<file path="config.mk">
export PLATFORM = ihp-sg13g2
export DESIGN_NAME = azadi_pinmux
export DESIGN_NICKNAME = d
export VERILOG_FILES = /design/src/rtl/azadi_pinmux_pkg.sv /design/src/rtl/azadi_pinmux_filter.sv /design/src/rtl/azadi_pinmux.sv
export SDC_FILE = /design/constraint.sdc
export NUM_CORES = 1
export LEC_CHECK = 0
export ABC_AREA = 1
export BUFFER_PORTS_ARGS = -buffer_cell sg13g2_buf_2
export CAP_MARGIN = 20
export CORE_AREA = 24 24 217 268
export DETAILED_ROUTE_END_ITERATION = 10
export DIE_AREA = 0 0 241 292
export GPL_TIMING_DRIVEN = 0
export PLACE_DENSITY = 0.87
export SLEW_MARGIN = 20
export SYNTH_ARGS = -nofsm -noshare
export SYNTH_HDL_FRONTEND = slang
export SYNTH_SLANG_ARGS = --single-unit
</file>
<file path="constraint.sdc">
create_clock -name wb_clk_i -period 2.2 [get_ports wb_clk_i]
set_input_delay 0.33 -clock wb_clk_i [delete_from_list [all_inputs] [get_ports wb_clk_i]]
set_output_delay 0.33 -clock wb_clk_i [all_outputs]
set_load 0.01 [all_outputs]
</file>
<file path="src/rtl/azadi_pinmux_pkg.sv">
// Shared constants for the Azadi pad multiplexer: register word indices and select encoding.
package azadi_pinmux_pkg;

    localparam int unsigned SEL_W = 2;
    localparam logic [SEL_W-1:0] FUNC_GPIO = '0;

    localparam logic [2:0] SEL0      = 3'd0;
    localparam logic [2:0] SEL1      = 3'd1;
    localparam logic [2:0] SEL2      = 3'd2;
    localparam logic [2:0] SEL3      = 3'd3;
    localparam logic [2:0] LOCK      = 3'd4;
    localparam logic [2:0] DB_THRESH = 3'd5;

    // Out-of-range selects fall back to GPIO so a pad is never left undriven.
    function automatic logic [SEL_W-1:0] eff_sel(input logic [SEL_W-1:0] sel,
                                                 input int unsigned num_alt);
        return (32'(sel) < num_alt) ? sel : FUNC_GPIO;
    endfunction

endpackage

</file>
<file path="src/rtl/azadi_pinmux_filter.sv">
// Per-pad input path: two-flop synchroniser followed by the debounce filter.
// Debounce counter is built only when AZADI_PINMUX_DEBOUNCE_EN is defined.
module azadi_pinmux_filter #(
    parameter int unsigned DB_CNT_W = 8
) (
    input  logic                clk,
    input  logic                rst,
    input  logic                pad,
    input  logic [DB_CNT_W-1:0] thresh,
    output logic                filt
);
    import azadi_pinmux_pkg::*;

    logic meta;
    logic sync;

    always_ff @(posedge clk) begin
        if (rst) begin
            meta <= 1'b0;
            sync <= 1'b0;
        end else begin
            meta <= pad;
            sync <= meta;
        end
    end

`ifdef AZADI_PINMUX_DEBOUNCE_EN
    logic [DB_CNT_W-1:0] cnt;

    // ">=" rather than "==" so a threshold lowered below the running count still fires.
    always_ff @(posedge clk) begin
        if (rst) begin
            filt <= 1'b0;
            cnt  <= '0;
        end else if (sync == filt) begin
            cnt <= '0;
        end else if (cnt >= thresh) begin
            filt <= sync;
            cnt  <= '0;
        end else if (cnt != '1) begin
            cnt <= cnt + 1'b1;
        end
    end
`else
    logic unused_thresh;
    assign unused_thresh = ^thresh;

    always_ff @(posedge clk) begin
        if (rst) begin
            filt <= 1'b0;
        end else begin
            filt <= sync;
        end
    end
`endif

endmodule

</file>
<file path="src/rtl/azadi_pinmux.sv">
// Register-programmable pad multiplexer with write-once lock and filtered inputs.
// Define AZADI_PINMUX_DEBOUNCE_EN to build the debounce counters and DB_THRESH register.
module azadi_pinmux #(
    parameter int unsigned NUM_PADS = 38,
    parameter int unsigned NUM_ALT  = 4,
    parameter int unsigned DB_CNT_W = 8
) (
    input  logic                        wb_clk_i,
    input  logic                        wb_rst_i,
    input  logic                        reg_we,
    input  logic                        reg_re,
    input  logic [2:0]                  reg_addr,
    input  logic [31:0]                 reg_wdata,
    output logic [31:0]                 reg_rdata,
    output logic                        reg_rvalid,
    input  logic [NUM_PADS*NUM_ALT-1:0] func_o,
    input  logic [NUM_PADS*NUM_ALT-1:0] func_oe,
    output logic [NUM_PADS-1:0]         pad_in_o,
    input  logic [NUM_PADS-1:0]         io_in,
    output logic [NUM_PADS-1:0]         io_out,
    output logic [NUM_PADS-1:0]         io_oeb
);
    import azadi_pinmux_pkg::*;

    logic [SEL_W-1:0]    sel [NUM_PADS];
    logic [127:0]        sel_flat;
    logic                locked;
    logic [DB_CNT_W-1:0] db_thresh;
    logic [31:0]         rd_next;

    always_ff @(posedge wb_clk_i) begin
        if (wb_rst_i) begin
            locked <= 1'b0;
        end else if (reg_we && reg_addr == LOCK && reg_wdata[0]) begin
            locked <= 1'b1;
        end
    end

`ifdef AZADI_PINMUX_DEBOUNCE_EN
    always_ff @(posedge wb_clk_i) begin
        if (wb_rst_i) begin
            db_thresh <= '0;
        end else if (reg_we && reg_addr == DB_THRESH) begin
            db_thresh <= reg_wdata[DB_CNT_W-1:0];
        end
    end
`else
    assign db_thresh = '0;
`endif

    if (NUM_PADS < 64) begin : g_sel_fill
        assign sel_flat[127:2*NUM_PADS] = '0;
    end

    for (genvar i = 0; i < NUM_PADS; i++) begin : g_pad
        logic [3:0]       alt_o;
        logic [3:0]       alt_oe;
        logic [SEL_W-1:0] eff;

        // Pad each pad's function group to four entries so the 2-bit select always fits.
        always_comb begin
            alt_o                = '0;
            alt_oe               = '0;
            alt_o[NUM_ALT-1:0]   = func_o[i*NUM_ALT +: NUM_ALT];
            alt_oe[NUM_ALT-1:0]  = func_oe[i*NUM_ALT +: NUM_ALT];
            eff                  = eff_sel(sel[i], NUM_ALT);
        end

        always_ff @(posedge wb_clk_i) begin
            if (wb_rst_i) begin
                sel[i]    <= FUNC_GPIO;
                io_out[i] <= 1'b0;
                io_oeb[i] <= 1'b1;
            end else begin
                if (reg_we && !locked && reg_addr == 3'(i / 16)) begin
                    sel[i] <= reg_wdata[2*(i%16) +: SEL_W];
                end
                io_out[i] <= alt_o[eff];
                io_oeb[i] <= ~alt_oe[eff];
            end
        end

        assign sel_flat[2*i +: SEL_W] = sel[i];

        azadi_pinmux_filter #(
            .DB_CNT_W (DB_CNT_W)
        ) u_filter (
            .clk    (wb_clk_i),
            .rst    (wb_rst_i),
            .pad    (io_in[i]),
            .thresh (db_thresh),
            .filt   (pad_in_o[i])
        );
    end

    always_comb begin
        rd_next = '0;
        case (reg_addr)
            SEL0:      rd_next = sel_flat[31:0];
            SEL1:      rd_next = sel_flat[63:32];
            SEL2:      rd_next = sel_flat[95:64];
            SEL3:      rd_next = sel_flat[127:96];
            LOCK:      rd_next = {31'd0, locked};
            DB_THRESH: rd_next = 32'(db_thresh);
            default:   rd_next = '0;
        endcase
    end

    always_ff @(posedge wb_clk_i) begin
        if (wb_rst_i) begin
            reg_rdata  <= '0;
            reg_rvalid <= 1'b0;
        end else begin
            reg_rdata  <= reg_re ? rd_next : '0;
            reg_rvalid <= reg_re;
        end
    end

endmodule

</file>
Yosys cells after proc, flatten, opt, wreduce, memory -nomap -nowiden --
Memories as Yosys holds them, arrays and structs flattened. Index checks and enable logic that the tools add are counted.
Word-level totals: register bits after elaboration 224, bits in writable memories 76, input port bits 381, memories 1
Operators by class: bitwise gates (word level) 77, muxes and demuxes 202, reduce and logical (&&, ||, !) cells 9, order comparisons 38, equal/unequal tests 3
Memories:
- sel | words 38, bits a word 2, rd ports 38, clocked after Yosys merged registers in 0, write ports 38, RTL line azadi_pinmux.sv:25 | logic [SEL_W-1:0] sel [NUM_PADS];
Operators by type and width (count):
- 1-bit binary-select mux with 2-bit select | 76
- 32-bit one-hot mux with 4 select lines | 1
- 2-bit by 3-bit < comparator with 1-bit output, second input constant | 38
- 1-bit 2-to-1 mux | 87
- 2-bit 2-to-1 mux | 38
- 1-bit inverter | 39
- 1-bit OR | 38
- 1-bit logical AND | 6
- 3-bit by 1-bit == test with 1-bit output, second input constant | 1
- 3-bit by 2-bit == test with 1-bit output, second input constant | 1
- 3-bit == test, second input constant | 1
- 3-bit zero test | 1
- 2-bit OR reduction | 1
- 1-bit zero test | 1

Logic depth before layout (Yosys ltp) --
Gate-level depths: netlist (run 1).
word-level depth 7, gate-level depth with buffers 9

Hierarchy --
Synthesis (run 1) repeated with hierarchy kept, for this count alone.
Second synthesis, totals: cell total of the unflattened synthesis 1637, area, all modules 25864.3 um^2
Modules (own cells, without submodules):
- azadi_pinmux | cells an instance 1257, area each 17935.3 um^2, sequential area each 9111.9 um^2, instances 1
- azadi_pinmux_filter | cells an instance 10, area each 208.7 um^2, sequential area each 147.0 um^2, instances 38

Least setup slack after synthesis (run 1) --
Ideal clock, no wire load.
path type input to register, start input reg_addr[2], end register reg_rdata[12], setup slack 1159 ps, cell stages on the path 8, library setup time 120 ps, data required time 2080 ps, path buffers 3, arrival 921 ps, cells stage by stage buf_8 -> nor2_2 -> buf_8 -> nand2_2 -> a21oi_2 -> inv_4 -> buf_16 -> nor2_2
Between the ends: word-level cells in the longest chain between the ends 2, elaborated cells on any way between the ends 5, those cells by class eq/ne: 3; mux: 1; reduce/logical: 1
Ends and longest elaborated chain:
- start: declaration | RTL line azadi_pinmux.sv:12 | input logic [2:0] reg_addr,
- 3-bit by 1-bit == test with 1-bit output (tied with other cells) | RTL line azadi_pinmux.sv:98 | case (reg_addr)
- 32-bit one-hot mux with 4 select lines * | RTL line azadi_pinmux.sv:98
- end signal: assignment | RTL line azadi_pinmux.sv:114 | reg_rdata <= reg_re ? rd_next : '0;
- end: declaration | RTL line azadi_pinmux.sv:14 | output logic [31:0] reg_rdata,
Every way passes the cells marked *; elsewhere a longest branch is shown, timed or not. A chain may end at the register's enable or synchronous reset.

==> load_flow_metrics.sql, run 1 <==
INSERT INTO impl_metrics (metric_group, metric, value, unit) VALUES
('sta', 'relSlewSlack', '0.853', ''),
('die', 'die-area', '0.0704', 'mm^2'),
('sta', 'rsz_0062_raised_after_global_routing', 'no', ''),
('yosys', 'synth_sequential_area_ratio', '0.583', ''),
('clock_tree', 'ctsResizeCount', '0', ''),
('die', 'io_pins', '528', ''),
('yosys', 'synth_flop_cell', 'sg13g2_dfrbpq_1', ''),
('finish', 'final_nets', '2844', ''),
('power', 'max_vdd_drop', '0.00783', 'V'),
('routing', 'route.detailed.wl_per_inst', '30.4', 'um'),
('place', 'port-buffer-count', '524', ''),
('routing', 'metal4_length', '4340', 'um'),
('die', 'floorplan.die.height', '292', 'um'),
('finish', 'multiInputGateArea', '0.00851', 'mm^2'),
('sta', 'maxSlewViolCount', '0', ''),
('routing', 'drtPass1Iterations', '4', ''),
('finish', 'area_growth', '37.1', '%'),
('die', 'effective_utilization_at_floorplan', '0.549', ''),
('sta', 'clock.fmax', '611', 'MHz'),
('sta', 'post-route-period-util', '0.744', ''),
('die', 'row_count', '63', ''),
('sta', 'tns', '0', 'ps'),
('setup_path', 'cp_data_arrival_time', '1820', 'ps'),
('clock_tree', 'cts-root-to-sink-buffers', '3', ''),
('setup_path', 'critical_path.endpoint_type', 'flip-flop', ''),
('finish', 'ff_latch_area', '0.0147', 'mm^2'),
('power', 'pwr_density_cell', '375', 'mW/mm^2'),
('setup_path', 'timing.critical_path.slowest_cell_delay', '340', 'ps'),
('grt', 'first_global_vias', '12800', ''),
('routing', 'metal2_routed_wirelength_after_detailed_routing', '39000', 'um'),
('yosys', 'synth_warnings', '2', ''),
('clock_tree', 'clock_tree_from_tritoncts', 'done', ''),
('place', 'dpl.hpwl', '62500', 'um'),
('sta', 'layout_min_cycle_time', '1640', 'ps'),
('flow_run', 'drv_cap', '0', ''),
('grt', 'grtUsageTotal', '0.136', ''),
('routing', 'vias_per_cell', '5.32', ''),
('setup_path', 'cp-start-kind', 'input port', ''),
('yosys', 'avgSynthCellArea', '16.4', 'um^2'),
('sta', 'clock_skew', '10.0', 'ps'),
('setup_path', 'critPathRequiredTime', '2380', 'ps'),
('power', 'total_leakage_power', '957', 'nW'),
('grt', 'overflow', '0', ''),
('clock_tree', 'postCtsHoldBufs', '0', ''),
('yosys', 'post_synth_instance_area', '0.0252', 'mm^2'),
('routing', 'routed_wl', '74900', 'um'),
('setup_path', 'largest_driver_fanout_on_the_critical_path', '8', ''),
('routing', 'metal3_length', '31400', 'um'),
('finish', 'fillers', '2026', ''),
('setup_path', 'critical_path.cell_chain', 'buf_2 > buf_4 > buf_1 > inv_4 > buf_2 > buf_1 > buf_2 > buf_1 > nand3_1 > nand2_1', ''),
('yosys', 'synth_cells', '1536', ''),
('yosys', 'synth.lib_cells_used.distinct', '24', ''),
('routing', 'drc', '0', ''),
('yosys', 'synthesis_stage_register_bit_count', '300', ''),
('place', 'global_placer_s_final_weighted_congestion', '0.635', ''),
('finish', 'final_layout_size_suffix_gt1_frac', '0.265', ''),
('die', 'die_width', '241', 'um'),
('routing', 'postRouteAntennaNets', '0', ''),
('clock_tree', 'cts.repair_timing.setup_buffer_count', '0', ''),
('sta', 'final_hold_violation_count', '0', ''),
('sta', 'fanout_violations', '0', ''),
('finish', 'antenna_cells_inserted', '0', ''),
('clock_tree', 'cts_root_buffer', 'sg13g2_buf_8', ''),
('clock_tree', 'clkTransAtPathRegs', '30', 'ps'),
('min_path', 'min-delay-path-class', 'input port to flip-flop', ''),
('sta', 'worst_pin_slew', '369', 'ps'),
('grt', 'grt_pass1_wl', '106000', 'um'),
('finish', 'layout_common_cells', 'sg13g2_buf_2, sg13g2_dfrbpq_1, sg13g2_tiehi, sg13g2_nand2_1, sg13g2_nand3_1', ''),
('clock_tree', 'numCtsBuffers', '47', ''),
('clock_tree', 'htree_levels', '3', ''),
('clock_tree', 'clk-insertion-delay-late', '310', 'ps'),
('clock_tree', 'clock_tree_sinks', '300', ''),
('grt', 'grt_start_max_net_pins', '9', ''),
('finish', 'finalCoreUtilization', '0.752', ''),
('die', 'fp.coreArea', '0.0460', 'mm^2'),
('die', 'n_tap_cell', '0', ''),
('sta', 'setup_violations_final', '0', ''),
('routing', 'route.vias.total', '13100', ''),
('setup_path', 'cpMaxStageDelayCell', 'sg13g2_buf_1', ''),
('outcome', 'status', 'completed', ''),
('finish', 'layout.cells.most_common', 'sg13g2_buf_2', ''),
('routing', 'drc_marker_count_from_the_first_detailed_route_iteration', '1022', ''),
('grt', 'grt_antenna_before_repair', '0', ''),
('setup_path', 'critPathKind', 'input port to flip-flop', '');
## routing by layer
layer   track usage  vias up  share of wire
Metal1            -     6675              -
Metal2        0.349     5863           0.52
Metal3        0.203      561           0.42
Metal4      0.00974       11          0.058
Metal5            0        -         0.0017
## sequential cells by signal, summed over array words and instances (netlist names)
signal,cells
reg_rdata,32
sel,76
io_oeb,38
locked,1
g_pad.u_filter.filt,38
reg_rvalid,1
g_pad.u_filter.sync,38
g_pad.u_filter.meta,38
io_out,38
## final cells by class
class                      instances  area share
tie                              300      0.0630
multi-input combinational        987       0.246
sequential                       300       0.425
clock buffer                      49      0.0586
clock inverter                     1    0.000315
timing repair buffer             579       0.149
inverter                         126      0.0208
buffer                           122      0.0370
## worst max-delay path, delay by kind of cell
kind	cells	cell delay [ps]
buffers and inverters	8	1290
AND/OR/NAND/NOR	2	200
## report_power, final
| group | switching [mW] | internal (mW) |
|---|---|---|
| Sequential | 0.0423 | 7.55 |
| Clock | 1.58 | 2.94 |
| Combinational | 0.453 | 0.415 |
## logic make-up (layout without fill, tap and decap cells)
logic type             after synthesis  in the layout  share of synthesized area
AND/OR/NAND/NOR                    775            775                      0.261
flip-flops                         300            300                      0.583
buffers and inverters              248            877                     0.0793
AO/OA/AOI/OAI                      212            212                     0.0765
other                                1            300                   0.000288
## metrics by stage
| step | hold WS, ps | area (um^2) | setup WS (ps) | power (mW) | std cells |
|---|---|---|---|---|---|
| 2_1_floorplan | 246 | 27400 | 1160 | 8.03 | 1835 |
| 3_3_place_gp | 247 | 32100 | 860 | 8.44 | 2359 |
| 3_5_place_dp | 249 | 32500 | 232 | 8.50 | 2414 |
| 4_1_cts | 146 | 34600 | 556 | 13.0 | 2464 |
| 5_1_grt | 129 | 34600 | 420 | 13.3 | 2464 |
| 6_report | 174 | 34600 | 562 | 13.0 | 2464 |
## Yosys cell counts, types with 3 or more instances
library cell,number,area share
sg13g2_dfrbpq_1,300,0.58
sg13g2_nand2_1,206,0.059
sg13g2_nand3_1,178,0.064
sg13g2_nand2b_1,152,0.055
sg13g2_inv_1,120,0.026
sg13g2_nor2b_1,115,0.041
sg13g2_o21ai_1,114,0.041
sg13g2_a21oi_1,97,0.035
sg13g2_buf_1,87,0.025
sg13g2_nor2_1,84,0.024
sg13g2_nor2_2,32,0.014
sg13g2_buf_8,12,0.011
sg13g2_buf_2,11,0.0040
sg13g2_buf_4,9,0.0052
sg13g2_buf_16,3,0.0054
sg13g2_inv_4,3,0.0013
sg13g2_nand2_2,3,0.0013
## worst paths after layout
| path | from | to | cells after the start | slack, ps |
|---|---|---|---|---|
| max | wb_rst_i | sel[0][7] | 10 | 560 |
| min | io_in[26] | g_pad[26].u_filter.meta | 2 | 170 |
| max reg2reg | locked | sel[1][7] | 8 | 990 |
| min reg2reg | g_pad[20].u_filter.meta | g_pad[20].u_filter.sync | 1 | 250 |
Power figures use the tool's default switching activity.
==> inputs of run 2 (changes only) <==
--- a/config.mk
+++ b/config.mk
@@ -8,11 +8,11 @@
 export ABC_AREA = 1
 export BUFFER_PORTS_ARGS = -buffer_cell sg13g2_buf_2
 export CAP_MARGIN = 20
-export CORE_AREA = 24 24 217 268
+export CORE_AREA = 24 24 235 290
 export DETAILED_ROUTE_END_ITERATION = 10
-export DIE_AREA = 0 0 241 292
+export DIE_AREA = 0 0 259 314
 export GPL_TIMING_DRIVEN = 0
-export PLACE_DENSITY = 0.87
+export PLACE_DENSITY = 0.77
 export SLEW_MARGIN = 20
 export SYNTH_ARGS = -nofsm -noshare
 export SYNTH_HDL_FRONTEND = slang
==> constraint.sdc (replaced) <==
create_clock -name wb_clk_i -period 1.5 [get_ports wb_clk_i]
set_input_delay 0.225 -clock wb_clk_i [delete_from_list [all_inputs] [get_ports wb_clk_i]]
set_output_delay 0.225 -clock wb_clk_i [all_outputs]
set_load 0.01 [all_outputs]
==> run 2 against run 1 <==
Sequential power is 46% higher. Register-to-register slack worse by 720 ps. Power is 47% higher. Clock skew is 2.0 ps higher. Flip-flop and latch count stayed put. Via count is 2.4% lower. Largest cell class unchanged. Combinational power is 45% higher. Hold slack worse by 110 ps. Highest routed layer unchanged. Setup slack worse by 410 ps. First-iteration DRC count is 29% lower. Wire length is 0.19% higher.
==> load_flow_metrics.sql, run 2 (synthesized netlist as in run 1, its figures left out) <==
INSERT INTO impl_metrics (metric_group, metric, value, unit) VALUES
('outcome', 'status', 'completed', ''),
('power', 'share_comb_of_total_power', '0.066', ''),
('clock_tree', 'clkTransAtPathRegs', '30', 'ps'),
('routing', 'postRouteAntennaNets', '0', ''),
('clock_tree', 'cts.repair_timing.setup_buffer_count', '0', ''),
('grt', 'grt_start_max_net_pins', '9', ''),
('routing', 'drc', '0', ''),
('power', 'intPower', '16.0', 'mW'),
('min_path', 'timing.hold.worst_path_depth', '2', ''),
('finish', 'final_nets', '2844', ''),
('grt', 'overflow', '0', ''),
('place', 'port-buffer-count', '524', ''),
('finish', 'area_growth', '37.1', '%'),
('power', 'clkPwrFrac', '0.350', ''),
('place', 'placed_cells', '2414', ''),
('setup_path', 'worst_r2r_startpoint', 'locked', ''),
('finish', 'fillers', '2910', ''),
('clock_tree', 'htree_levels', '3', ''),
('setup_path', 'critical_path.endpoint_type', 'flip-flop', ''),
('sta', 'layout_min_cycle_time', '1340', 'ps'),
('sta', 'setup_violations_final', '0', ''),
('grt', 'grt_pass1_wl', '104000', 'um'),
('setup_path', 'critPathLaunch', 'wb_rst_i', ''),
('place', 'dpl.hpwl', '63400', 'um'),
('routing', 'drtPass1Iterations', '5', ''),
('clock_tree', 'clock_tree_sinks', '300', ''),
('setup_path', 'cpMaxStageDelayCell', 'sg13g2_buf_1', ''),
('setup_path', 'worstReg2RegEnd', 'sel[0][0]', ''),
('routing', 'drc_marker_count_from_the_first_detailed_route_iteration', '721', ''),
('setup_path', 'critical_path.cell_chain', 'buf_2 > buf_4 > buf_1 > inv_4 > buf_2 > buf_1 > buf_2 > buf_1 > nand3_1 > nand2_1', ''),
('finish', 'finalCoreUtilization', '0.629', ''),
('finish', 'largest-register', 'sel', ''),
('sta', 'worst_hold_margin', '62.8', 'ps'),
('routing', 'route.vias.total', '12800', ''),
('power', 'total_leakage_power', '1480', 'nW'),
('setup_path', 'critPathKind', 'input port to flip-flop', ''),
('finish', 'final_design_area_no_fill', '0.0346', 'mm^2'),
('finish', 'largest_register_ffs', '76', ''),
('setup_path', 'cp_data_arrival_time', '1540', 'ps'),
('finish', 'layout_common_cells', 'sg13g2_buf_2, sg13g2_dfrbpq_1, sg13g2_tiehi, sg13g2_nand2_1, sg13g2_nand3_1', ''),
('sta', 'clock_skew', '12.0', 'ps'),
('die', 'die_width', '259', 'um'),
('grt', 'grtUsageTotal', '0.118', ''),
('setup_path', 'critPathRequiredTime', '1690', 'ps'),
('setup_path', 'largest_driver_fanout_on_the_critical_path', '8', ''),
('sta', 'maxSlewViolCount', '0', ''),
('power', 'pwr_density_cell', '551', 'mW/mm^2'),
('die', 'fp.coreArea', '0.0550', 'mm^2'),
('setup_path', 'length_in_cells_of_the_worst_reg_to_reg_path', '8', ''),
('sta', 'tns', '0', 'ps'),
('setup_path', 'critical_path_buf_inv_count', '8', ''),
('min_path', 'min-delay-path-class', 'input port to flip-flop', ''),
('routing', 'routed_wl', '75000', 'um'),
('clock_tree', 'clk-insertion-delay-late', '310', 'ps'),
('finish', 'layoutNonFillerInstCount', '2464', ''),
('finish', 'antenna_cells_inserted', '0', ''),
('sta', 'final_critical_path_setup_slack', '156', 'ps'),
('clock_tree', 'numCtsBuffers', '47', ''),
('setup_path', 'timing.critical_path.slowest_cell_delay', '230', 'ps'),
('setup_path', 'timing.critical_path.max_delay_family', 'buffers and inverters', ''),
('die', 'effective_utilization_at_floorplan', '0.459', ''),
('routing', 'vias_per_cell', '5.19', ''),
('clock_tree', 'clock_tree_from_tritoncts', 'done', ''),
('sta', 'worst_pin_slew', '348', 'ps'),
('flow_run', 'drv_cap', '0', ''),
('place', 'global_placer_s_final_weighted_congestion', '0.619', ''),
('die', 'n_tap_cell', '0', ''),
('clock_tree', 'postCtsHoldBufs', '0', ''),
('power', 'p_sw_frac', '0.161', ''),
('clock_tree', 'ctsResizeCount', '0', ''),
('sta', 'fanout_violations', '0', ''),
('die', 'io_pins', '528', ''),
('setup_path', 'rrSetupSlack', '270', 'ps'),
('setup_path', 'cp-start-kind', 'input port', ''),
('die', 'die-area', '0.0813', 'mm^2'),
('sta', 'relSlewSlack', '0.861', ''),
('power', 'net-switching-power', '3.08', 'mW'),
('sta', 'final_hold_violation_count', '0', ''),
('grt', 'first_global_vias', '12500', ''),
('die', 'floorplan.die.height', '314', 'um'),
('place', 'setup_slack_at_placement', '-320', 'ps'),
('power', 'max_vdd_drop', '0.0112', 'V'),
('power', 'p_seq_frac', '0.584', ''),
('power', 'total_power', '19.1', 'mW'),
('clock_tree', 'cts_root_buffer', 'sg13g2_buf_8', ''),
('finish', 'final_layout_size_suffix_gt1_frac', '0.267', ''),
('sta', 'clock.fmax', '744', 'MHz'),
('clock_tree', 'cts-root-to-sink-buffers', '3', ''),
('finish', 'layout.cells.most_common', 'sg13g2_buf_2', ''),
('die', 'row_count', '69', ''),
('routing', 'route.detailed.wl_per_inst', '30.4', 'um'),
('sta', 'post-route-period-util', '0.896', ''),
('grt', 'grt_antenna_before_repair', '0', ''),
('sta', 'rsz_0062_raised_after_global_routing', 'no', ''),
('min_path', 'timing.hold.worst_endpoint', 'g_pad[34].u_filter.meta', ''),
('min_path', 'min-delay-start', 'io_in[34]', ''),
('place', 'placement.cell_area', '0.0325', 'mm^2');
run 2: changes by cell type in the layout (fill, tap and decap cells not counted):
cell	before	now
sg13g2_buf_1	142	138
sg13g2_buf_2	535	539
run 2: how the worst max path moves through the flow:
stage / end / cells after the start
floorplan: reg_rdata[12] / 8
global placement: io_oeb[15] / 6
detailed placement: io_oeb[0] / 9
CTS: io_oeb[0] / 9
global route: sel[0][3] / 10
finish: sel[0][3] / 10
run 2: power by group through the flow:
stage	sequential [mW]	combinational [mW]	clock (mW)
finish	11.1	1.26	6.67
global route	11.2	1.39	6.99
global placement	11.2	1.18	0
floorplan	11.2	0.541	0
CTS	11.1	1.25	6.71
detailed placement	11.2	1.25	0
run 2: routing by layer:
layer   GRT usage  vias to the layer above  wire length, um
Metal5          0                        -               69
Metal1          -                     6667                -
Metal3      0.179                      436            32100
Metal2      0.300                     5687            39100
Metal4    0.00349                        6             3770
run 2: area by class of cell:
type | instances | area, um^2 | share of cell area
plain buffers | 122 | 1280 | 0.0370
flip-flops and latches | 300 | 14700 | 0.425
tie cells | 300 | 2180 | 0.0630
clock buffers | 49 | 2030 | 0.0586
inverters | 126 | 719 | 0.0208
clock inverters | 1 | 10.9 | 0.000315
repair buffers | 579 | 5160 | 0.149
multi-input cells | 987 | 8510 | 0.246
run 2: worst register-to-register path, delay by kind of cell (launching register included):
kind                   cells  stage delay, ps
buffers and inverters      4             510
flip-flops                 1             190
AND/OR/NAND/NOR            4             400
==> inputs of run 3 (changes only) <==
--- a/config.mk
+++ b/config.mk
@@ -8,9 +8,9 @@
 export ABC_AREA = 1
 export BUFFER_PORTS_ARGS = -buffer_cell sg13g2_buf_2
 export CAP_MARGIN = 20
-export CORE_AREA = 24 24 235 290
+export CORE_AREA = 24 24 260 263
 export DETAILED_ROUTE_END_ITERATION = 10
-export DIE_AREA = 0 0 259 314
+export DIE_AREA = 0 0 284 287
 export GPL_TIMING_DRIVEN = 0
 export PLACE_DENSITY = 0.77
 export SLEW_MARGIN = 20
==> run 3 against run 2 <==
Power up 0.12%. Flip-flop and latch count unchanged. Clock-buffer cell count unchanged. Highest routed layer unchanged. Largest cell class unchanged. Clock power about the same.
==> load_flow_metrics.sql, run 3 (synthesized netlist as in run 1, its figures left out) <==
INSERT INTO impl_metrics (metric_group, metric, value, unit) VALUES
('outcome', 'status', 'completed', ''),
('routing', 'route.detailed.wl_per_inst', '30.9', 'um'),
('sta', 'final_hold_violation_count', '0', ''),
('routing', 'route.vias.total', '12900', ''),
('min_path', 'min-delay-start', 'io_in[16]', ''),
('power', 'intPower', '16.0', 'mW'),
('power', 'net-switching-power', '3.10', 'mW'),
('clock_tree', 'clock_tree_sinks', '300', ''),
('grt', 'grt_antenna_before_repair', '0', ''),
('routing', 'routed_wl', '76300', 'um'),
('place', 'dpl.hpwl', '64400', 'um'),
('routing', 'drtPass1Iterations', '7', ''),
('setup_path', 'worst_r2r_startpoint', 'locked', ''),
('die', 'floorplan.die.height', '287', 'um'),
('flow_run', 'drv_cap', '0', ''),
('finish', 'largest_register_ffs', '76', ''),
('setup_path', 'most_prevalent_standard_cell_on_the_critical_path', 'sg13g2_buf_1', ''),
('setup_path', 'critPathKind', 'input port to flip-flop', ''),
('clock_tree', 'clkTransAtPathRegs', '30', 'ps'),
('die', 'fp.coreArea', '0.0552', 'mm^2'),
('die', 'die_width', '284', 'um'),
('routing', 'metal2_routed_wirelength_after_detailed_routing', '40300', 'um'),
('clock_tree', 'postCtsHoldBufs', '0', ''),
('clock_tree', 'cts-root-to-sink-buffers', '3', ''),
('place', 'port-buffer-count', '524', ''),
('power', 'p_sw_frac', '0.162', ''),
('setup_path', 'timing.critical_path.slowest_cell_delay', '260', 'ps'),
('clock_tree', 'numCtsBuffers', '47', ''),
('power', 'total_leakage_power', '1520', 'nW'),
('sta', 'final_critical_path_setup_slack', '119', 'ps'),
('routing', 'postRouteAntennaNets', '0', ''),
('min_path', 'min-delay-path-class', 'input port to flip-flop', ''),
('power', 'p_seq_frac', '0.583', ''),
('setup_path', 'critical_path.cell_chain', 'buf_2 > buf_4 > buf_1 > inv_4 > buf_2 > buf_1 > buf_1 > buf_1 > nand2_1', ''),
('finish', 'area_growth', '37.1', '%'),
('sta', 'maxSlewViolCount', '0', ''),
('finish', 'multiInputGateArea', '0.00851', 'mm^2'),
('finish', 'final_nets', '2844', ''),
('power', 'pwr_density_cell', '552', 'mW/mm^2'),
('finish', 'layout.cells.most_common', 'sg13g2_buf_2', ''),
('sta', 'setup_violations_final', '0', ''),
('setup_path', 'critical_path.endpoint_type', 'flip-flop', ''),
('grt', 'grt_pass1_wl', '106000', 'um'),
('place', 'setup_slack_at_placement', '-386', 'ps'),
('finish', 'ff_latch_area', '0.0147', 'mm^2'),
('setup_path', 'cpMaxStageDelayCell', 'sg13g2_buf_1', ''),
('grt', 'grtUsageTotal', '0.119', ''),
('clock_tree', 'clk-insertion-delay-late', '310', 'ps'),
('finish', 'layout_common_cells', 'sg13g2_buf_2, sg13g2_dfrbpq_1, sg13g2_tiehi, sg13g2_nand2_1, sg13g2_nand3_1', ''),
('die', 'io_pins', '528', ''),
('setup_path', 'cp-start-kind', 'input port', ''),
('power', 'clkPwrFrac', '0.350', ''),
('setup_path', 'critPathLaunch', 'wb_rst_i', ''),
('die', 'n_tap_cell', '0', ''),
('grt', 'first_global_vias', '12800', ''),
('finish', 'antenna_cells_inserted', '0', ''),
('sta', 'tns', '0', 'ps'),
('clock_tree', 'cts_root_buffer', 'sg13g2_buf_8', ''),
('clock_tree', 'clock_tree_from_tritoncts', 'done', ''),
('sta', 'clock_skew', '10.9', 'ps'),
('routing', 'metal4_length', '3100', 'um'),
('finish', 'final_layout_size_suffix_gt1_frac', '0.266', ''),
('die', 'row_count', '62', ''),
('routing', 'drc_marker_count_from_the_first_detailed_route_iteration', '816', ''),
('routing', 'drc', '0', ''),
('place', 'global_placer_s_final_weighted_congestion', '0.626', ''),
('sta', 'fanout_violations', '0', ''),
('die', 'die-area', '0.0815', 'mm^2'),
('sta', 'clock.fmax', '724', 'MHz'),
('clock_tree', 'htree_levels', '3', ''),
('power', 'share_comb_of_total_power', '0.066', ''),
('finish', 'largest-register', 'sel', ''),
('setup_path', 'largest_driver_fanout_on_the_critical_path', '8', ''),
('sta', 'layout_min_cycle_time', '1380', 'ps'),
('finish', 'finalCoreUtilization', '0.626', ''),
('finish', 'fillers', '2859', ''),
('setup_path', 'cp_data_arrival_time', '1550', 'ps'),
('sta', 'rsz_0062_raised_after_global_routing', 'no', ''),
('sta', 'post-route-period-util', '0.921', ''),
('routing', 'vias_per_cell', '5.22', ''),
('routing', 'metal3_length', '32900', 'um'),
('power', 'total_power', '19.1', 'mW'),
('die', 'effective_utilization_at_floorplan', '0.457', ''),
('setup_path', 'critPathRequiredTime', '1670', 'ps'),
('sta', 'worst_pin_slew', '412', 'ps'),
('grt', 'grt_start_max_net_pins', '9', ''),
('grt', 'overflow', '0', ''),
('power', 'max_vdd_drop', '0.0265', 'V'),
('sta', 'relSlewSlack', '0.836', '');
==> run 3: cell types whose count changed in the layout (fill, tap and decap cells not counted) <==
cell	delta
sg13g2_buf_1	+2
sg13g2_buf_2	-2
==> run 3: final cells by class <==
cell class              count  share of cell area
plain buffers             122              0.0370
clock buffers              49              0.0586
clock inverters             1            0.000315
inverters                 126              0.0208
multi-input cells         987               0.246
flip-flops and latches    300               0.425
tie cells                 300              0.0630
repair buffers            579               0.149
==> run 3: power by group through the flow <==
stage	logic, mW	registers, mW	clock network (mW)
detailed placement	1.25	11.2	0
CTS	1.25	11.1	6.73
global placement	1.18	11.2	0
finish	1.27	11.1	6.69
floorplan	0.541	11.2	0
global route	1.39	11.2	7.02
==> run 3: final timing paths <==
check,cells past startpoint,end,slack [ps]
setup reg to reg,8,sel[0][9],240
setup / recovery,9,io_oeb[20],120
hold reg to reg,1,g_pad[32].u_filter.sync,250
hold / removal,2,g_pad[16].u_filter.meta,70
==> run 3: per-layer routing <==
| metal | track usage | share of wire |
|---|---|---|
| Metal4 | 0.00467 | 0.041 |
| Metal3 | 0.184 | 0.43 |
| Metal2 | 0.299 | 0.53 |
| Metal5 | 0 | 0.00020 |
==> run 3: what timing repair did <==
item / 4_1_cts / 5_1_grt
endpoints found under the setup margin: 2 / 1
setup buffers: 0 / 0
pin swaps: 0 / 0
resized for setup: 1 / 1
==> run 3: through the flow <==
stage	cell area [um^2]	hold slack (ps)	instances
after floorplan	27400	246	1835
after global placement	32100	247	2359
after detailed placement	32500	248	2414
after CTS	34600	39.7	2464
after global routing	34600	20.9	2464
final	34600	66.8	2464
==> run 3: critical path, delay by kind of cell <==
kind	cells	cell delay [ps]
and+or+nand+nor	1	150
buffers and inverters	8	1180
